$ cat config.mk
export PLATFORM = ihp-sg13g2
export DESIGN_NAME = flash_read_fsm
export DESIGN_NICKNAME = d
export VERILOG_FILES = /design/src/rtl/flash_read_fsm.sv
export SDC_FILE = /design/constraint.sdc
export NUM_CORES = 1
export LEC_CHECK = 0
export ABC_AREA = 0
export CORE_MARGIN = 20
export CORE_UTILIZATION = 61
export DETAILED_ROUTE_END_ITERATION = 8
export DONT_BUFFER_PORTS = 1
export GPL_TIMING_DRIVEN = 0
export PLACE_DENSITY_LB_ADDON = 0.12
export SETUP_SLACK_MARGIN = 0.05
export SLEW_MARGIN = 20
export SYNTH_ARGS = -nofsm -noshare
export SYNTH_HDL_FRONTEND = slang
export SYNTH_SLANG_ARGS = --single-unit
$ cat constraint.sdc
create_clock -name clk50M -period 1.3 [get_ports clk50M]
set_input_delay 0.065 -clock clk50M [delete_from_list [all_inputs] [get_ports clk50M]]
set_output_delay 0.065 -clock clk50M [all_outputs]
set_load 0.02 [all_outputs]
$ cat src/rtl/flash_read_fsm.sv
// Flash-side responder: takes a word address from the audio counter over a 4-phase
// handshake, performs one Avalon-MM read of the flash and returns the word.
module flash_read_fsm #(
  parameter int unsigned ADDR_W         = 23,
  parameter int unsigned DATA_W         = 32,
  parameter int unsigned SYNC_STAGES    = 2,
  parameter int unsigned TIMEOUT_CYCLES = 255
) (
  input  logic              clk50M,
  input  logic              reset,
  input  logic              addr_ready_flag,
  input  logic [ADDR_W-1:0] current_address,
  output logic [DATA_W-1:0] flash_data,
  output logic              read_addr_start,
  output logic              read_error,
  output logic              flash_mem_read,
  output logic [ADDR_W-1:0] flash_mem_address,
  output logic [3:0]        flash_mem_byteenable,
  input  logic              flash_mem_waitrequest,
  input  logic              flash_mem_readdatavalid,
  input  logic [DATA_W-1:0] flash_mem_readdata
);

  localparam int unsigned TW = $clog2(TIMEOUT_CYCLES + 1);

  typedef enum logic [1:0] {
    S_IDLE,
    S_REQ,
    S_WAIT,
    S_DONE
  } state_t;

  state_t                 state;
  logic [SYNC_STAGES-1:0] sync;
  logic [TW-1:0]          timer;
  logic                   req_s;
  logic                   accepted;
  logic                   capture;

  assign flash_mem_byteenable = 4'hF;
  assign req_s    = sync[SYNC_STAGES-1];
  assign accepted = (state == S_REQ) && !flash_mem_waitrequest;
  // Data counts only once the read has been accepted (same-cycle accept+data allowed).
  assign capture  = flash_mem_readdatavalid && (accepted || (state == S_WAIT));

  always_ff @(posedge clk50M) begin
    if (reset) begin
      state             <= S_IDLE;
      sync              <= '0;
      timer             <= '0;
      flash_data        <= '0;
      read_addr_start   <= 1'b0;
      read_error        <= 1'b0;
      flash_mem_read    <= 1'b0;
      flash_mem_address <= '0;
    end else begin
      sync <= {sync[SYNC_STAGES-2:0], addr_ready_flag};
      case (state)
        S_IDLE: begin
          read_addr_start <= 1'b0;
          if (req_s) begin
            flash_mem_address <= current_address;
            flash_mem_read    <= 1'b1;
            read_error        <= 1'b0;
            timer             <= '0;
            state             <= S_REQ;
          end
        end
        S_REQ, S_WAIT: begin
          if (accepted) flash_mem_read <= 1'b0;
          if (capture) begin
            flash_data      <= flash_mem_readdata;
            read_addr_start <= 1'b1;
            state           <= S_DONE;
          end else if (timer == TW'(TIMEOUT_CYCLES - 1)) begin
            flash_mem_read  <= 1'b0;
            flash_data      <= '0;
            read_error      <= 1'b1;
            read_addr_start <= 1'b1;
            state           <= S_DONE;
          end else begin
            timer <= timer + TW'(1);
            if (accepted) state <= S_WAIT;
          end
        end
        S_DONE: begin
          if (!req_s) begin
            read_addr_start <= 1'b0;
            state           <= S_IDLE;
          end
        end
        default: state <= S_IDLE;
      endcase
    end
  end

endmodule
==> impl_metrics.env <==
export IMPL_synth_top_area_share_pct=60.1
export IMPL_drtIter0Drc=343
export IMPL_placed_area_sq_um=6360
export IMPL_worst_path_buf_inv=4
export IMPL_yosys_mux_area_fraction_pct=0
export IMPL_synth_cells=339
export IMPL_setup_violations=0
export IMPL_wl_metal3_um=6270
export IMPL_dpl_hpwl_um=9250
export IMPL_clk_latency_ns=0.33
export IMPL_crit_slowest_cell="dfrbpq_1"
export IMPL_core_area_sq_um=8750
export IMPL_hp_class="in -> reg"
export IMPL_postRouteAntennaNets=0
export IMPL_cp_top_family="buffers and inverters"
export IMPL_cts_made_buffers=17
export IMPL_yosysWarningCount=1
export IMPL_drv_cap=0
export IMPL_drv_fanout=1
export IMPL_worstPathCellList="nand3_1, nor4_2, buf_2, a221oi_1, buf_4, buf_8, buf_1, nand2_2, o21ai_1"
export IMPL_htreeDepth=4
export IMPL_nWellTaps=0
export IMPL_wl_metal2_um=9040
export IMPL_postSynthAreaPerCell_sq_um=16.8
export IMPL_p_per_area_nw_per_um2=624
export IMPL_status="finished with violations"
export IMPL_synth_ff_type="dfrbpq_1"
export IMPL_max_stage_delay_ns=0.21
export IMPL_routed_wl_um=16500
export IMPL_dr_total_vias=3135
export IMPL_die_h_um=137
export IMPL_pin_count=122
export IMPL_wl_metal4_um=1220
export IMPL_leakage_nw=124
export IMPL_start_util_pct=65.2
export IMPL_synth_area_top_cells="dfrbpq_1, nand2_1, o21ai_1, a21oi_1, inv_1"
export IMPL_syn2layout_area_growth_pct=42.3
export IMPL_grt_max_degree=17
export IMPL_stdcell_area_sq_um=8120
export IMPL_track_usage_pct=11.0
export IMPL_cts_tree="done"
export IMPL_wire_per_inst_um=31.5
export IMPL_synth_compound_area_share_pct=11.7
export IMPL_arrival_ns=1.50
export IMPL_multiInputGateArea_sq_um=1890
export IMPL_clk_pin_slew_worst_paths_ns=0.04
export IMPL_synth_top_cell_by_area="dfrbpq_1"
export IMPL_ff_latch_area_sq_um=3430
export IMPL_synth_area_sq_um=5710
export IMPL_cp_max_fo=5
export IMPL_fin_nets=577
export IMPL_critPathLaunchType="register"
export IMPL_dp_cells=428
export IMPL_synth_simple_area_share_pct=19.1
export IMPL_grt_pass1_wl_um=22000
export IMPL_mostFrequentLayoutCell="tiehi"
export IMPL_via_per_inst=5.97
export IMPL_critPathRequiredTime_ns=1.50
export IMPL_diodes=0
export IMPL_worst_slew_pin_slew_ns=0.206
export IMPL_die_area_sq_um=18700
export IMPL_synth_cell_types=29
export IMPL_io_buffers=0
export IMPL_worstSetupPathType="reg -> reg"
export IMPL_firstDrtPassIters=4
export IMPL_slew_headroom_pct=91.8
export IMPL_nFillCells=184
export IMPL_row_count=24
export IMPL_ctsLongestPathBuffers=2
export IMPL_clock_sinks=70
export IMPL_stdcell_count=525
export IMPL_place_congestion=0.535
export IMPL_ys_seq_elements=70
export IMPL_layout_common_cells="tiehi, dfrbpq_1, nand2_1"
export IMPL_tns_ns=0
export IMPL_post_route_period_util_pct=99.9
export IMPL_ys_seq_area_share_pct=60.1
export IMPL_cp_end_kind="register"
export IMPL_synth_comb_area_leader="simple AND/OR/NAND/NOR gates"
export IMPL_clockRootBuffer="buf_4"
export IMPL_violations="fanout limit"
export IMPL_rsz0062_at_grt="true"
export IMPL_drcViolationCount=0
export IMPL_total_power_mw=5.07
export IMPL_antenna_found_initial=0
export IMPL_fmax_ghz=0.770
export IMPL_grt_pass1_vias=2917
export IMPL_fin_skew_ns=0.00420
export IMPL_hold_viol_final=0
export IMPL_grt_remaining_overflow=0
export IMPL_drive_above_1_share_pct=12.8
export IMPL_holdWs_ns=0.0373
export IMPL_finalCriticalPeriod_ns=1.30
export IMPL_ir_drop_uv=14900
export IMPL_drv_slew=0
export IMPL_die_x_um=137
export IMPL_yosys_area_share_xor_xnor_pct=1.53
what timing repair did:
item	CTS	global route
hold buffers	59	0
pin swaps	3	8
setup buffers	2	11
gates cloned	0	0
resized for setup	26	26
setup endpoints to repair	50	46
hold endpoints to repair	60	0
final cells by class:
type	count	share of cell area, %
Tie cell	74	6.61
Clock buffer	17	4.82
Timing Repair Buffer	88	17.0
Multi-Input combinational cell	208	23.2
Buffer	22	2.99
Clock inverter	10	0.670
Inverter	36	2.41
Sequential cell	70	42.3
worst reg2reg max path, stage delays in order, from the launching register on:
cell	delay (ns)
dfrbpq_1	0.21
nand3_1	0.15
nor4_2	0.16
buf_2	0.13
a221oi_1	0.08
buf_4	0.13
buf_8	0.09
buf_1	0.09
nand2_2	0.04
o21ai_1	0.09
registers in the layout, summed over array words and instances (netlist names):
register           flops
flash_mem_read         1
state                  2
sync                   2
timer                  8
flash_mem_address     23
read_addr_start        1
read_error             1
flash_data            32
worst paths after layout:
check | cells past startpoint | to | slack (ns) | startpoint
worst min-delay path | 4 | flash_data[31] | 0.04 | flash_mem_readdatavalid
worst min register to register | 1 | sync[1] | 0.27 | sync[0]
worst max-delay path | 9 | flash_data[20] | 0.001 | timer[5]
worst max register to register | 9 | flash_data[20] | 0.001 | timer[5]
per-layer routing:
metal / global-route usage [%] / vias to the layer above / part of all wire, %
Metal5: 0 / - / 0
Metal1: - / 1431 / -
Metal4: 0.435 / 0 / 7.4
Metal3: 14.7 / 195 / 38
Metal2: 31.0 / 1509 / 55
metrics by stage:
stage,setup WS (ns),util [%]
2_1_floorplan,0.175,-
3_3_place_gp,-0.0258,71.3
3_5_place_dp,-0.225,72.6
4_1_cts,0.0559,89.9
5_1_grt,-0.0524,92.8
6_report,0.000999,92.8
cells in the mapped netlist, drive strengths merged, types with 3 or more instances:
master / n
nand3: 6
inv: 36
nand2b: 8
xor2: 6
a21oi: 31
nor2: 9
dfrbpq: 70
buf: 24
o21ai: 37
nand4: 3
nor2b: 5
nand2: 86
logic make-up after synthesis:
kind of cell / Yosys count
other: 1
and+or+nand+nor: 130
xor gates and xnor gates: 6
AOI/OAI and AO/OA: 72
buffers and inverters: 60
DFF: 70
report_power, final:
group	total (mW)	internal, mW	switching, mW
Clock	1.58	0.950	0.629
Sequential	3.08	3.00	0.0746
Combinational	0.414	0.217	0.197
Total	5.07	4.17	0.900
Note: power is estimated with default switching activity, not from simulation.
